File: src/rtl/ip_pkt_pkg.sv
// ip_pkt_pkg: shared constants, FSM state type and header byte offsets
// for the IPv4 (IHL=5) + TCP (no options) receive parser.
package ip_pkt_pkg;

    localparam logic [7:0]  IP_VER_IHL = 8'h45;
    localparam logic [7:0]  PROTO_TCP  = 8'd6;
    localparam int unsigned HDR_BYTES  = 40;

    // Packet byte offsets of the header fields (big-endian multi-byte fields)
    localparam int unsigned OFF_VER_IHL  = 0;
    localparam int unsigned OFF_TOT_LEN  = 2;
    localparam int unsigned OFF_PROTO    = 9;
    localparam int unsigned OFF_SRC_IP   = 12;
    localparam int unsigned OFF_DST_IP   = 16;
    localparam int unsigned OFF_SRC_PORT = 20;
    localparam int unsigned OFF_DST_PORT = 22;
    localparam int unsigned OFF_SEQ      = 24;
    localparam int unsigned OFF_ACK      = 28;
    localparam int unsigned OFF_FLAGS    = 33;

    typedef enum logic [1:0] {
        HDR,
        PAYLOAD,
        DROP
    } state_t;

    // Byte lane within a 64-bit beat for a packet byte offset
    function automatic logic [2:0] lane(input int unsigned off);
        return 3'(off % 8);
    endfunction

    function automatic logic [7:0] get_byte(input logic [63:0] d, input logic [2:0] l);
        return d[{l, 3'b000} +: 8];
    endfunction

    function automatic logic [15:0] be16(input logic [63:0] d, input logic [2:0] l);
        return {get_byte(d, l), get_byte(d, l + 3'd1)};
    endfunction

    function automatic logic [31:0] be32(input logic [63:0] d, input logic [2:0] l);
        return {be16(d, l), be16(d, l + 3'd2)};
    endfunction

endpackage

File: src/rtl/ip_csum_acc.sv
// ip_csum_acc: ones'-complement accumulator of up to four big-endian
// halfwords per beat, with a 17-bit end-around-carry register.
// Only built when IP_CSUM_CHECK_EN is defined.
`ifdef IP_CSUM_CHECK_EN
module ip_csum_acc (
    input  logic        clk,
    input  logic        rst_n,
    input  logic        clr,
    input  logic        add,
    input  logic [63:0] data,
    input  logic [3:0]  hw_en,
    output logic [15:0] sum
);

    logic [16:0] acc;
    logic [16:0] acc_next;
    logic [16:0] fold;

    function automatic logic [16:0] oc_add(input logic [16:0] a, input logic [15:0] h);
        return {1'b0, a[15:0]} + {16'h0, a[16]} + {1'b0, h};
    endfunction

    // Fold the enabled halfwords of this beat into the running sum
    always_comb begin
        acc_next = clr ? '0 : acc;
        if (add && hw_en[0]) acc_next = oc_add(acc_next, {data[7:0],   data[15:8]});
        if (add && hw_en[1]) acc_next = oc_add(acc_next, {data[23:16], data[31:24]});
        if (add && hw_en[2]) acc_next = oc_add(acc_next, {data[39:32], data[47:40]});
        if (add && hw_en[3]) acc_next = oc_add(acc_next, {data[55:48], data[63:56]});
    end

    // Accumulator register
    always_ff @(posedge clk or negedge rst_n) begin
        if (!rst_n) acc <= '0;
        else        acc <= acc_next;
    end

    assign fold = {1'b0, acc[15:0]} + {16'h0, acc[16]};
    assign sum  = fold[15:0] + {15'h0, fold[16]};

endmodule
`endif

File: src/rtl/ip_packet_parser.sv
// ip_packet_parser: parses/filters the 40-byte IPv4+TCP header of a 64-bit
// AXI-Stream, emits a one-cycle header record and forwards the payload.
// Define IP_CSUM_CHECK_EN to also verify the IP header checksum.
module ip_packet_parser
    import ip_pkt_pkg::*;
#(
    parameter int unsigned CNT_W     = 16,
    parameter int unsigned HDR_BEATS = 5
) (
    input  logic             aclk,
    input  logic             aresetn,
    input  logic [31:0]      local_ip_addr,
    input  logic [15:0]      local_port,
    input  logic [63:0]      s_tdata,
    input  logic [7:0]       s_tkeep,
    input  logic             s_tvalid,
    input  logic             s_tlast,
    output logic             s_tready,
    output logic [63:0]      m_tdata,
    output logic [7:0]       m_tkeep,
    output logic             m_tvalid,
    output logic             m_tlast,
    input  logic             m_tready,
    output logic             hdr_valid,
    output logic [31:0]      hdr_src_ip,
    output logic [15:0]      hdr_src_port,
    output logic [31:0]      hdr_seq,
    output logic [31:0]      hdr_ack,
    output logic [7:0]       hdr_tcp_flags,
    output logic [15:0]      hdr_payload_len,
    output logic [CNT_W-1:0] pkt_ok_cnt,
    output logic [CNT_W-1:0] pkt_drop_cnt
);

    localparam logic [2:0]  LAST_HDR_BEAT = 3'(HDR_BEATS - 1);
    localparam logic [15:0] MIN_TOT_LEN   = 16'(HDR_BYTES);

    state_t      state, state_next;
    logic [2:0]  beat_cnt;
    logic        err_q;
    logic        beat_acc, hdr_beat, last_hdr;
    logic        beat_err, pkt_err, csum_bad;
    logic        ok_inc, drop_inc;
    logic [15:0] tot_len;
    logic [15:0] plen_q, src_port_q;
    logic [31:0] src_ip_q, seq_q, ack_q;

    assign beat_acc = s_tvalid & s_tready;
    assign hdr_beat = (state == HDR) & beat_acc;
    assign last_hdr = (beat_cnt == LAST_HDR_BEAT);
    assign tot_len  = be16(s_tdata, lane(OFF_TOT_LEN));

    // Header checks that apply to the beat currently on the input
    always_comb begin
        beat_err = (s_tkeep != '1);
        case (beat_cnt)
            3'd0: beat_err = beat_err
                           | (get_byte(s_tdata, lane(OFF_VER_IHL)) != IP_VER_IHL)
                           | (tot_len < MIN_TOT_LEN);
            3'd1: beat_err = beat_err | (get_byte(s_tdata, lane(OFF_PROTO)) != PROTO_TCP);
            3'd2: beat_err = beat_err
                           | (be32(s_tdata, lane(OFF_DST_IP)) != local_ip_addr)
                           | (be16(s_tdata, lane(OFF_DST_PORT)) != local_port);
            default: ;
        endcase
    end

`ifdef IP_CSUM_CHECK_EN
    logic [15:0] csum;

    // Halfwords 0-9 of the IP header: all of beats 0-1, first half of beat 2
    ip_csum_acc u_csum (
        .clk   (aclk),
        .rst_n (aresetn),
        .clr   (hdr_beat && (beat_cnt == 3'd0)),
        .add   (hdr_beat && (beat_cnt <= 3'd2)),
        .data  (s_tdata),
        .hw_en ((beat_cnt == 3'd2) ? 4'b0011 : 4'b1111),
        .sum   (csum)
    );

    assign csum_bad = last_hdr & (csum != 16'hFFFF);
`else
    assign csum_bad = 1'b0;
`endif

    // Sticky error is ignored on beat 0 so each packet starts clean
    assign pkt_err  = ((beat_cnt != 3'd0) & err_q) | beat_err | csum_bad;
    assign ok_inc   = hdr_beat & last_hdr & ~pkt_err;
    assign drop_inc = hdr_beat & ((s_tlast & ~last_hdr) | (last_hdr & pkt_err));

    // State register
    always_ff @(posedge aclk or negedge aresetn) begin
        if (!aresetn) state <= HDR;
        else          state <= state_next;
    end

    // Next state and stream handshake/pass-through outputs
    always_comb begin
        state_next = state;
        s_tready   = 1'b1;
        m_tdata    = '0;
        m_tkeep    = '0;
        m_tvalid   = 1'b0;
        m_tlast    = 1'b0;
        case (state)
            HDR: begin
                if (hdr_beat && last_hdr && !s_tlast)
                    state_next = pkt_err ? DROP : PAYLOAD;
            end
            PAYLOAD: begin
                s_tready = m_tready;
                m_tdata  = s_tdata;
                m_tkeep  = s_tkeep;
                m_tvalid = s_tvalid;
                m_tlast  = s_tlast;
                if (beat_acc && s_tlast) state_next = HDR;
            end
            DROP: begin
                if (beat_acc && s_tlast) state_next = HDR;
            end
            default: state_next = HDR;
        endcase
    end

    // Header beat counter, sticky error and per-beat field capture
    always_ff @(posedge aclk or negedge aresetn) begin
        if (!aresetn) begin
            beat_cnt   <= '0;
            err_q      <= 1'b0;
            plen_q     <= '0;
            src_ip_q   <= '0;
            src_port_q <= '0;
            seq_q      <= '0;
            ack_q      <= '0;
        end else if (hdr_beat) begin
            beat_cnt <= (s_tlast || last_hdr) ? '0 : beat_cnt + 3'd1;
            err_q    <= pkt_err;
            case (beat_cnt)
                3'd0: if (tot_len >= MIN_TOT_LEN) plen_q <= tot_len - MIN_TOT_LEN;
                3'd1: src_ip_q   <= be32(s_tdata, lane(OFF_SRC_IP));
                3'd2: src_port_q <= be16(s_tdata, lane(OFF_SRC_PORT));
                3'd3: begin
                    seq_q <= be32(s_tdata, lane(OFF_SEQ));
                    ack_q <= be32(s_tdata, lane(OFF_ACK));
                end
                default: ;
            endcase
        end
    end

    // Header record publication and saturating packet counters
    always_ff @(posedge aclk or negedge aresetn) begin
        if (!aresetn) begin
            hdr_valid       <= 1'b0;
            hdr_src_ip      <= '0;
            hdr_src_port    <= '0;
            hdr_seq         <= '0;
            hdr_ack         <= '0;
            hdr_tcp_flags   <= '0;
            hdr_payload_len <= '0;
            pkt_ok_cnt      <= '0;
            pkt_drop_cnt    <= '0;
        end else begin
            hdr_valid <= ok_inc;
            if (ok_inc) begin
                hdr_src_ip      <= src_ip_q;
                hdr_src_port    <= src_port_q;
                hdr_seq         <= seq_q;
                hdr_ack         <= ack_q;
                hdr_tcp_flags   <= get_byte(s_tdata, lane(OFF_FLAGS));
                hdr_payload_len <= plen_q;
            end
            if (ok_inc && (pkt_ok_cnt != '1))     pkt_ok_cnt   <= pkt_ok_cnt + 1'b1;
            if (drop_inc && (pkt_drop_cnt != '1)) pkt_drop_cnt <= pkt_drop_cnt + 1'b1;
        end
    end

endmodule

File: config.mk
export PLATFORM = asap7
export DESIGN_NAME = ip_packet_parser
export DESIGN_NICKNAME = d
export VERILOG_FILES = /design/src/rtl/ip_pkt_pkg.sv /design/src/rtl/ip_csum_acc.sv /design/src/rtl/ip_packet_parser.sv
export SDC_FILE = /design/constraint.sdc
export NUM_CORES = 1
export LEC_CHECK = 0
export BUFFER_PORTS_ARGS = -buffer_cell BUFx3_ASAP7_75t_R
export CELL_PAD_IN_SITES_DETAIL_PLACEMENT = 0
export CELL_PAD_IN_SITES_GLOBAL_PLACEMENT = 1
export CORE_MARGIN = 1
export CORE_UTILIZATION = 40
export CORNER = BC
export DETAILED_ROUTE_END_ITERATION = 6
export PLACE_DENSITY = 0.81
export REMOVE_ABC_BUFFERS = 1
export SLEW_MARGIN = 20
export SYNTH_ARGS = -nofsm -noshare
export SYNTH_HDL_FRONTEND = slang
export SYNTH_SLANG_ARGS = --single-unit
File: constraint.sdc
# times in ps, capacitances in fF
create_clock -name aclk -period 450 [get_ports aclk]
set_input_delay 45 -clock aclk [delete_from_list [all_inputs] [get_ports aclk]]
set_output_delay 45 -clock aclk [all_outputs]
set_load 3 [all_outputs]
# Word-level counts from Yosys, hierarchy flattened
# Index checks and enable logic that the tools add are counted.
[op_classes]
n_addsub = 4
n_lt_le_gt_ge = 2
n_eq_ne = 15
mux = 11
n_bitwise = 17
n_reduce_logical = 16
[ops]
columns = ["cell", "count"]
rows = [
  ["$mux 64", 1],
  ["$add 16x1->16 const B", 2],
  ["$ne 16x16->1 const B", 2],
  ["$ne 32x32->1", 1],
  ["$ge 16x6->1 const B", 1],
  ["$lt 16x6->1 const B", 1],
  ["$ne 16x16->1", 1],
  ["$sub 16x6->16 const B", 1],
  ["$and 1x1->1", 8],
  ["$mux 8", 1],
  ["$ne 8x3->1 const B", 1],
  ["$ne 8x7->1 const B", 1],
  ["$ne 8x8->1 const B", 1],
  ["$reduce_and 2->1", 4],
  ["$or 1x1->1", 7],
  ["$eq 3x2->1 const B", 2],
  ["$mux 2", 3],
  ["$logic_and 1x1->1", 5],
  ["$ne 2x1->1 const B", 2],
  ["$pmux 2 s2", 1],
  ["$add 3x1->3 const B", 1],
  ["$eq 3x1->1 const B", 1],
  ["$eq 3x3->1 const B", 1],
  ["$logic_not 3->1", 1],
  ["other kinds (12)", 15],
]
[totals]
register_bits = 303
input_bits = 125
output_inout_bits = 244
elab_cells = 82

# Depth between registers and ports, before layout
# Gate-level depths: netlist (run 1).
[depth]
ltp_word = 9
depth_mapped = 10
mapped_depth_nobuf = 8

# Worst setup path before layout (run 1)
# No wires, ideal clock.
[synth_timing]
path_type = "register to register"
from = "register pkt_drop_cnt[3]"
to = "register pkt_drop_cnt[10]"
setup_time_ps = 15.5
t_arrival_ps = 260.9
required_ps = 434.5
path_slack_ps = 173.6
path_stages_with_launch = 9
n_path_buf = 1
synth_period_minus_slack_ps = 276.4
cell_sequence = "DFFASRHQNx1 -> OR5x1 -> OR3x2 -> OR4x2 -> OR4x1 -> OA211x2 -> BUFx6f -> AND3x2 -> XNOR2x1"
[synth_between]
elab_chain_len = 2
elab_cells_between_ends = 3
cone_classes = "1 x add/sub; 1 x eq/ne; 1 x reduce/logical"
[synth_lines]
columns = ["item", "line_no", "text"]
rows = [
  ["start, declared", "ip_packet_parser.sv:32", "output logic [CNT_W-1:0] pkt_drop_cnt"],
  ["start signal, assigned", "ip_packet_parser.sv:175", "if (drop_inc && (pkt_drop_cnt != '1)) pkt_drop_cnt <= pkt_drop_cnt + 1'b1;"],
  ["branches (longest 2 deep; another with $add 16x1->16)", "-", ""],
]
# Parallel ways; which one is timed is not known.
# A chain may end at the register's enable or synchronous reset.

# Worst setup path in the final report (run 1)
[layout_timing]
from = "register pkt_drop_cnt[2]"
to = "register pkt_drop_cnt[12]"
# Same word-level chain as after synthesis.

==> results of run 1 <==
## worst paths after layout
kind	start	end	slack [ps]	cells after the start
min	s_tdata[47]	src_ip_q[23]	1	3
max in group asynchronous	aresetn	hdr_seq[1]	293	5
min in group asynchronous	aresetn	ack_q[13]	6	3
max	pkt_drop_cnt[2]	pkt_drop_cnt[12]	135	7
min reg2reg	plen_q[9]	plen_q[9]	40	1
max reg2reg	pkt_drop_cnt[2]	pkt_drop_cnt[12]	135	7
## metal layers
layer | GRT usage [%] | vias to the layer above | part of all wire (%)
M7 | 0 | - | 0
M6 | 0 | 0 | 0
M2 | 23.2 | 8349 | 37
M4 | 3.67 | 213 | 13
M1 | - | 5541 | -
M5 | 2.30 | 0 | 4.3
M3 | 19.4 | 983 | 46
## Yosys cell counts
| library cell | instances |
|---|---|
| AO21x1 | 129 |
| AO33x2 | 1 |
| OA211x2 | 2 |
| AND3x1 | 86 |
| AOI21x1 | 10 |
| AND3x2 | 1 |
| OR4x1 | 17 |
| OA21x2 | 140 |
| NOR2x1 | 130 |
| AO32x1 | 1 |
| XOR2x2 | 1 |
| OR5x1 | 4 |
| INVx1 | 189 |
| AND2x4 | 2 |
| OR4x2 | 2 |
| OR3x1 | 20 |
| AO22x1 | 2 |
| OR3x2 | 1 |
| NAND2x1 | 142 |
| BUFx2 | 83 |
| AND4x1 | 15 |
| NOR3x1 | 1 |
| TIEHIx1 | 1 |
| DFFASRHQNx1 | 303 |
| AND2x2 | 15 |
| XNOR2x1 | 5 |
| AND4x2 | 2 |
| AND5x1 | 8 |
| BUFx6f | 1 |
| XNOR2x2 | 70 |
| OAI21x1 | 9 |
| OR2x2 | 7 |
| AOI22x1 | 2 |
## worst register-to-register path, stage delays in order, from the launching register on
cell and delay [ps]:
DFFASRHQNx1 51, OR5x1 45, OR3x2 31, OR4x2 38, OR4x1 35, OA211x2 48
AND3x1 32, XNOR2x2 22
## area by class of cell
type                       count  area (µm²)  area share, %
sequential                   303         115           42.6
inverter                     189        8.31           3.08
clock inverter                 3       0.233         0.0866
timing repair buffer         457        39.9           14.8
clock buffer                  24        6.05           2.25
tie                          303        13.3           4.92
tap                          168        4.90           1.82
multi-input combinational    825        81.9           30.4
## stage by stage
step           hold slack (ps)  TNS, ps  instance area, µm²  cells  util [%]
6_report                  1.43        0                 269   2272      51.8
5_1_grt                  0.105        0                 269   2272      51.8
2_1_floorplan             28.1   -90564                 218   1620         -
3_5_place_dp              40.1        0                 258   2180      49.6
4_1_cts               0.000992        0                 269   2269      51.7
3_3_place_gp              39.8        0                 258   2180      49.6
## cell families after synthesis
kind of cell    Yosys count  share of synthesized area [%]
compound gates          296                           13.7
flops                   303                           54.4
simple gates            453                           19.3
buf+inv                 273                           6.85
other cells               1                         0.0207
xor+xnor                 76                           5.80
## power breakdown
part	switching, µW	leakage, µW	internal [µW]
combinational	915	0.102	956
sequential	290	0.0342	1570
clock	345	0.00608	376
## timing repair
| action | in CTS | in global routing |
|---|---|---|
| endpoints found under the hold margin | 138 | 31 |
| hold buffers | 62 | 2 |
| gates resized for setup | 0 | 0 |
| endpoints found under the setup margin | 0 | 0 |
## flip-flops by register name (all words and copies together), names as in the netlist, 32 cells and up
| signal | cells |
|---|---|
| ack_q | 32 |
| hdr_ack | 32 |
| hdr_src_ip | 32 |
| seq_q | 32 |
| src_ip_q | 32 |
| hdr_seq | 32 |
==> results.md, run 1 <==
* Status: complete, no violations
* Clock root buffer: BUFx8
* Clock Sinks at 303
* Relative slew margins at 47.5%
* I/O Pins at 369
* Drt wl/cell at 2.28 µm
* Critical Path Max Stage Delay at 51 ps
* Share of layout cells above drive strength 1 at 34.8%
* Critical path's top delay family: simple AND/OR/NAND/NOR gates
* Netlist Area Pre-Place at 211 µm²
* Most frequent cells in the layout: 381 x BUFx3, 303 x DFFASRHQNx1, 303 x TIEHIx1
* Post-Syn Instances at 1402
* Nets at 2221
* Number of global-route vias before repair at 14000
* Routed M4 length at 653 µm
* Worst-Margin Slew at 168 ps
* Routed WL at 5.17 mm
* Hold Crit Class: input port to flip-flop
* Detailed Route Iter0 Violations at 273
* LEAKAGE at 0.143 µW
* Port Buffers at 368
* Num CTS Buffers at 17
* Final min period at 315 ps
* Syn avg cell area at 0.151 µm²
* Detail Route Antenna Nets at 0
* Synth-to-Final Area Change at 27.5%
* GP Congestion at 0.556
* Initial Utilization at 40.6%
* Max Freq at 3170 MHz
* Tot Pwr at 4450 µW
* Largest net degree at the start of global routing at 100
* Top cells by area, synth: DFFASRHQNx1 54%, OA21x2 6.8%, NAND2x1 5.9%
* M3 wire len at 2.38 mm
* CP max FO at 13
* Commonest non-fill, non-tap cell in the layout: BUFx3
* DP Worst Slack at 124 ps
* # rows at 84
* Max_cap viols at 0
* CP Buf/Inv Count at 0
* H-Tree Depth at 1
* Core area at 521 µm²
* WP data required at 500 ps
* Grt ovf at 0
* Synth unique cells at 33
* N_diodes at 0
* DRT M2 WL at 1.91 mm
* Postcts setup bufs at 0
* Top cell type's share of synthesized area at 54.4%
* Slew Viols, Final at 0
* CTS tree: done
* Vias per cell at 6.64
* CP Capture Type: flip-flop
* RSZ-0062 raised after global routing: no
* Final worst slack at 135 ps
* Global-route wire length before repair at 7.81 mm
* Pre-antenna DRT Iters at 4
* Clk buf depth at 3
* Setup CP Type: flip-flop to flip-flop
* Die area at 624 µm²
* YS warnings at 1
* Reg clk slew, reported paths at 22 ps
* Die Y at 25.0 µm
* Clk_skew at 5.69 ps
* Vias post-DR at 15100
* FILL cells at 2675
* Flops & latches, synth at 303
* Slowest-stage cell, CP: DFFASRHQNx1
* Clock latency on the worst-skew pair at 69 ps
* Residual DRC count at 0
* Final Hold Vio Count at 0
* Die Wd at 25.0 µm
* Crit start category: flip-flop
* HPWL after DPL at 3.83 mm
* Maximum VDD drop at 4.65 mV
* Fin crit share at 70.1%
* Final setup vio count at 0
* Arr. time, crit path at 365 ps
* Post-synthesis sequential area ratio at 54.4%
* Total GRT Usage at 9.87%
* CP Cell Sequence: OR5x1, OR3x2, OR4x2, OR4x1, OA211x2, AND3x1, XNOR2x2
* Dominant cell type by area after synthesis: DFFASRHQNx1
* Pwr per Cell Area at 16500 nW/µm²
(Power assumes the default switching activity.)
==> run 2: changes to the inputs <==
--- a/config.mk
+++ b/config.mk
@@ -5,6 +5,7 @@
 export SDC_FILE = /design/constraint.sdc
 export NUM_CORES = 1
 export LEC_CHECK = 0
+export ABC_AREA = 1
 export BUFFER_PORTS_ARGS = -buffer_cell BUFx3_ASAP7_75t_R
 export CELL_PAD_IN_SITES_DETAIL_PLACEMENT = 0
 export CELL_PAD_IN_SITES_GLOBAL_PLACEMENT = 1
@@ -12,7 +13,7 @@
 export CORE_UTILIZATION = 40
 export CORNER = BC
 export DETAILED_ROUTE_END_ITERATION = 6
-export PLACE_DENSITY = 0.81
+export PLACE_DENSITY = 0.8
 export REMOVE_ABC_BUFFERS = 1
 export SLEW_MARGIN = 20
 export SYNTH_ARGS = -nofsm -noshare
==> constraint.sdc (replaced) <==
# times in ps, capacitances in fF
create_clock -name aclk -period 295 [get_ports aclk]
set_input_delay 29.5 -clock aclk [delete_from_list [all_inputs] [get_ports aclk]]
set_output_delay 29.5 -clock aclk [all_outputs]
set_load 3 [all_outputs]
==> run 2 against run 1 <==
Worst setup slack got worse by 130 ps. Wire length grew 13%. Sequential power increased by 48%.
==> results.md, run 2 <==
* Netlist Area Pre-Place at 237 µm²
* Setup TNS at 0 ps
* Worst-Margin Slew at 177 ps
* Initial Utilization at 40.6%
* GP Congestion at 0.572
* Commonest cells in the netlist: 338 x NAND2x1, 303 x DFFASRHQNx1, 210 x INVx1
* WHS at 3.82 ps
* CP Cell Sequence: AND3x1, INVx1, AOI22x1, NAND2x1, AOI21x1, NAND3x2, BUFx24, NAND2x1, OAI21x1
* Num CTS Buffers at 18
* Fin crit share at 96.9%
* Flops & latches, synth at 303
* Max_cap viols at 0
* Crit start category: flip-flop
* Global-route wire length before repair at 8.99 mm
* CP max FO at 56
* Top cells by area, synth: DFFASRHQNx1 49%, NAND2x1 12%, OAI21x1 8.8%
* Ys async rst share at 100%
* Nets at 2557
* Clock latency on the worst-skew pair at 69 ps
* Detail Route Antenna Nets at 0
* Critical Path Max Stage Delay at 58 ps
* Final min period at 286 ps
* Commonest non-fill, non-tap cell in the layout: BUFx3
* Core Util, Final at 52.8%
* Dominant cell type by area after synthesis: DFFASRHQNx1
* Die area at 693 µm²
* CP most frequent cell: NAND2x1
* Most frequent cells in the layout: 393 x BUFx3, 337 x NAND2x1, 303 x DFFASRHQNx1, 303 x TIEHIx1, 209 x INVx1
* Post-Syn Instances at 1590
* Slowest-stage cell, CP: DFFASRHQNx1
* Status: complete, no violations
* Max Freq at 3500 MHz
* H-Tree Depth at 1
* Die Y at 26.3 µm
* Tot Pwr at 7220 µW
* Top cell type's share of synthesized area at 48.5%
* Synth-to-Final Area Change at 30.1%
* Drt wl/cell at 2.23 µm
* RSZ-0062 raised after global routing: no
* Vias per cell at 6.47
* Core area at 583 µm²
* Non-filler cells, final at 2621
* CP Capture Type: flip-flop
* Share of layout cells above drive strength 1 at 36.1%
* Arr. time, crit path at 344 ps
* Detailed Route Iter0 Violations at 346
* Number of global-route vias before repair at 16000
* Reg clk slew, reported paths at 14 ps
* M3 wire len at 2.79 mm
* Routed WL at 5.85 mm
* Pre-antenna DRT Iters at 4
* Setup CP Type: flip-flop to flip-flop
* Slew Viols, Final at 0
* N_diodes at 0
* Post-synthesis sequential area ratio at 48.5%
* Final Hold Vio Count at 0
* FILL cells at 2993
* Clock root buffer: BUFx8
* I/O Pins at 369
* # rows at 89
* Residual DRC count at 0
* Clk buf depth at 3
* Clk_skew at 9.42 ps
* Grt ovf at 0
* Die Wd at 26.3 µm
* CTS tree: done
* Routed M4 length at 654 µm
* WP data required at 353 ps
* Synth unique cells at 33
* Largest net degree at the start of global routing at 76
* Total GRT Usage at 10.1%
* Relative slew margins at 44.7%
* Critical path's top delay family: simple AND/OR/NAND/NOR gates
* CP Buf/Inv Count at 2
* HPWL after DPL at 4.30 mm
* Hold Crit Class: input port to flip-flop
* Port Buffers at 368
* Count leader, synth: NAND2x1
* LEAKAGE at 0.170 µW
* Pwr per Cell Area at 23500 nW/µm²
* YS warnings at 1
* Clock Sinks at 303
* Top FF cell, synth: DFFASRHQNx1
* Syn avg cell area at 0.149 µm²
* Final setup vio count at 0
* Placed insts at 2407
* Vias post-DR at 17000
* DRT M2 WL at 2.21 mm
* Maximum VDD drop at 7.40 mV
[run 2: metrics by stage]
step,instance area (µm²),setup slack (ps)
floorplan,243,-433
global placement,287,18.2
detailed placement,287,16.6
CTS,307,4.92
global route,308,2.03
finish,308,9.08
[run 2: report_power, final]
group | switching, µW | internal, µW
Clock | 555 | 647
Combinational | 1720 | 1540
Sequential | 433 | 2330
[run 2: cell families (layout without fill, tap and decap cells)]
| logic type | count (synthesis) | in the layout | share of synthesized area, % |
|---|---|---|---|
| and+or+nand+nor | 569 | 569 | 23.0 |
| buffers and inverters | 298 | 849 | 7.07 |
| other | 1 | 303 | 0.0185 |
| xor gates and xnor gates | 90 | 90 | 6.11 |
| DFF | 303 | 303 | 48.5 |
| AOI/OAI and AO/OA | 329 | 329 | 15.3 |
[run 2: what timing repair did]
| action | CTS | global route |
|---|---|---|
| hold endpoints to repair | 213 | 0 |
| hold buffers | 179 | 0 |
| setup buffers | 0 | 4 |
| endpoints found under the setup margin | 0 | 54 |
[run 2: worst paths after layout]
path / cells after the start / end / slack, ps / start
max: 9 / hdr_ack[6] / 9 / beat_cnt[0]
min: 4 / plen_q[1] / 4 / s_tdata[25]
max reg2reg: 9 / hdr_ack[6] / 9 / beat_cnt[0]
min reg2reg: 1 / hdr_seq[4] / 33 / seq_q[4]
max in group asynchronous: 4 / seq_q[4] / 225 / aresetn
min in group asynchronous: 4 / src_ip_q[19] / 5 / aresetn
[run 2: routing by layer]
metal  vias to the layer above  track usage, %  share of wire, %
M7                           -               0                 0
M6                           0               0             0.068
M5                           4            1.91               3.2
M4                         210            3.73                11
M3                        1005            19.9                48
M2                        9426            23.9                38
M1                        6321               -                 -
[run 2: layout make-up]
cell class,instances,area (µm²),area share (%)
inverters,215,9.52,3.09
multi-input cells,988,105,34.1
clock inverters,3,0.496,0.161
well taps,178,5.19,1.69
tie cells,303,13.3,4.31
flip-flops and latches,303,115,37.3
repair buffers,603,52.6,17.1
clock buffers,28,6.84,2.22
[run 2: worst reg2reg max path, stage delays in order, from the launching register on]
cell,delay (ps)
DFFASRHQNx1,58
AND3x1,33
INVx1,16
AOI22x1,15
NAND2x1,9
AOI21x1,24
NAND3x2,17
BUFx24,29
NAND2x1,63
OAI21x1,11
==> run 3: changes to the inputs <==
--- a/config.mk
+++ b/config.mk
@@ -6,14 +6,14 @@
 export NUM_CORES = 1
 export LEC_CHECK = 0
 export ABC_AREA = 1
-export BUFFER_PORTS_ARGS = -buffer_cell BUFx3_ASAP7_75t_R
+export BUFFER_PORTS_ARGS = -buffer_cell BUFx4_ASAP7_75t_R
 export CELL_PAD_IN_SITES_DETAIL_PLACEMENT = 0
 export CELL_PAD_IN_SITES_GLOBAL_PLACEMENT = 1
 export CORE_MARGIN = 1
-export CORE_UTILIZATION = 40
+export CORE_UTILIZATION = 45
 export CORNER = BC
 export DETAILED_ROUTE_END_ITERATION = 6
-export PLACE_DENSITY = 0.8
+export PLACE_DENSITY = 0.87
 export REMOVE_ABC_BUFFERS = 1
 export SLEW_MARGIN = 20
 export SYNTH_ARGS = -nofsm -noshare
==> run 3 against run 2 <==
Combinational power barely moved. Clock skew shrank 1.3 ps. Global-route usage up 0.80 points. Critical endpoint is now hdr_src_port[11]. Largest power group unchanged.
==> results.md, run 3 (synthesis gave the netlist of run 2 again) <==
* Status: complete, no violations
* Nets at 2510
* Clock latency on the worst-skew pair at 69 ps
* Clock Sinks at 303
* Max_cap viols at 0
* Relative slew margins at 44.6%
* Maximum VDD drop at 7.79 mV
* Pre-antenna DRT Iters at 4
* Storage cell area at 115 µm²
* Worst-Margin Slew at 177 ps
* Total GRT Usage at 10.9%
* Vias post-DR at 16900
* CP max FO at 34
* Residual DRC count at 0
* Final setup vio count at 0
* FILL cells at 2575
* Multi-input logic area at 105 µm²
* Crit start category: flip-flop
* Final Hold Vio Count at 0
* WP data required at 344 ps
* Fin crit share at 97.4%
* Arr. time, crit path at 336 ps
* Clk_skew at 8.09 ps
* Grt ovf at 0
* H-Tree Depth at 1
* HPWL after DPL at 4.20 mm
* Hold Crit Class: input port to asynchronous set/reset pin
* Vias per cell at 6.58
* LEAKAGE at 0.167 µW
* Reg clk slew, reported paths at 16 ps
* Clk buf depth at 3
* Detailed Route Iter0 Violations at 427
* Slew Viols, Final at 0
* Detail Route Antenna Nets at 0
* Clock root buffer: BUFx8
* Synth-to-Final Area Change at 30.3%
* Tot Pwr at 7200 µW
* Reg2Reg Depth at 10
* CP Capture Type: flip-flop
* Share of layout cells above drive strength 1 at 34.8%
* N_diodes at 0
* # rows at 84
* Initial Utilization at 45.6%
* RSZ-0062 raised after global routing: no
* Routed WL at 5.62 mm
* Most frequent cells in the layout: 368 x BUFx4, 337 x NAND2x1, 303 x DFFASRHQNx1, 303 x TIEHIx1, 209 x INVx1
* Final min period at 287 ps
* Number of global-route vias before repair at 15700
* GP Congestion at 0.574
* Core area at 519 µm²
* Max Freq at 3480 MHz
* Setup CP Type: flip-flop to flip-flop
* CTS tree: done
* Num CTS Buffers at 17
* Global-route wire length before repair at 8.63 mm
* Pwr per Cell Area at 23400 nW/µm²
* Reg2reg setup slack at 8 ps
* Setup TNS at 0 ps
* Drt wl/cell at 2.19 µm
* I/O Pins at 369
* Largest net degree at the start of global routing at 78
* Commonest non-fill, non-tap cell in the layout: BUFx4
* Die Y at 24.9 µm
* Core Util, Final at 59.4%
* Die Wd at 24.9 µm
* WHS at 4.48 ps
* Die area at 622 µm²
* Port Buffers at 368
run 3: changes by cell type in the layout (fill, tap and decap cells not counted), moves of 2 or more:
cell	delta
BUFx4	+367
BUFx3	-361
BUFx2	-50
BUFx6f	-5
BUFx8	+3
BUFx16f	-2
BUFx24	-2
run 3: stage by stage:
stage,setup WS [ps],cells,instance area [µm²]
6_report,7.81,2564,308
5_1_grt,5.85,2564,308
4_1_cts,12.1,2563,308
3_5_place_dp,18.4,2399,291
3_3_place_gp,19.7,2399,291
2_1_floorplan,-433,1809,243
run 3: power breakdown:
group	switching (µW)	internal (µW)
logic	1680	1580
clock network	556	616
registers	432	2330
total	2670	4530
run 3: area by class of cell:
cell class                 instances  area share [%]
sequential                       303            37.3
multi-input combinational        988            34.1
timing repair buffer             557            17.4
tie                              303            4.30
inverter                         215            3.08
clock buffer                      24            2.06
tap                              168            1.59
clock inverter                     6           0.251
run 3: worst max-delay path, stage by stage, from the launching register on:
cell and delay (ps):
DFFASRHQNx1 59, INVx1 19, AND3x1 34, OAI21x1 13, NAND2x1 11, AOI21x1 19
NAND3x2 23, BUFx3 21, BUFx6f 23, NAND2x1 15, OAI21x1 8
run 3: timing repair:
item / 4_1_cts / 5_1_grt
setup buffers: 0 / 1
endpoints found under the setup margin: 0 / 20
hold buffers: 134 / 0
endpoints found under the hold margin: 210 / 0
run 3: path summary, 6_finish.rpt:
path,startpoint,end
max,beat_cnt[0],hdr_src_port[11]
min,aresetn,hdr_ack[19]
max reg2reg,beat_cnt[0],hdr_src_port[11]
min reg2reg,plen_q[1],hdr_payload_len[1]
max in group asynchronous,aresetn,hdr_ack[10]
min in group aclk,s_tdata[15],hdr_tcp_flags[7]
run 3: routing by layer:
layer  routed length (µm)  vias to the layer above  part of all wire [%]  track usage (%)
M6                      0                        0                     0                0
M7                      0                        -                     0                0
M2                   2050                     9325                    36             25.5
M5                    213                        2                   3.8             2.58
M1                      -                     6226                     -                -
M4                    718                      214                    13             4.46
M3                   2640                     1107                    47             21.1
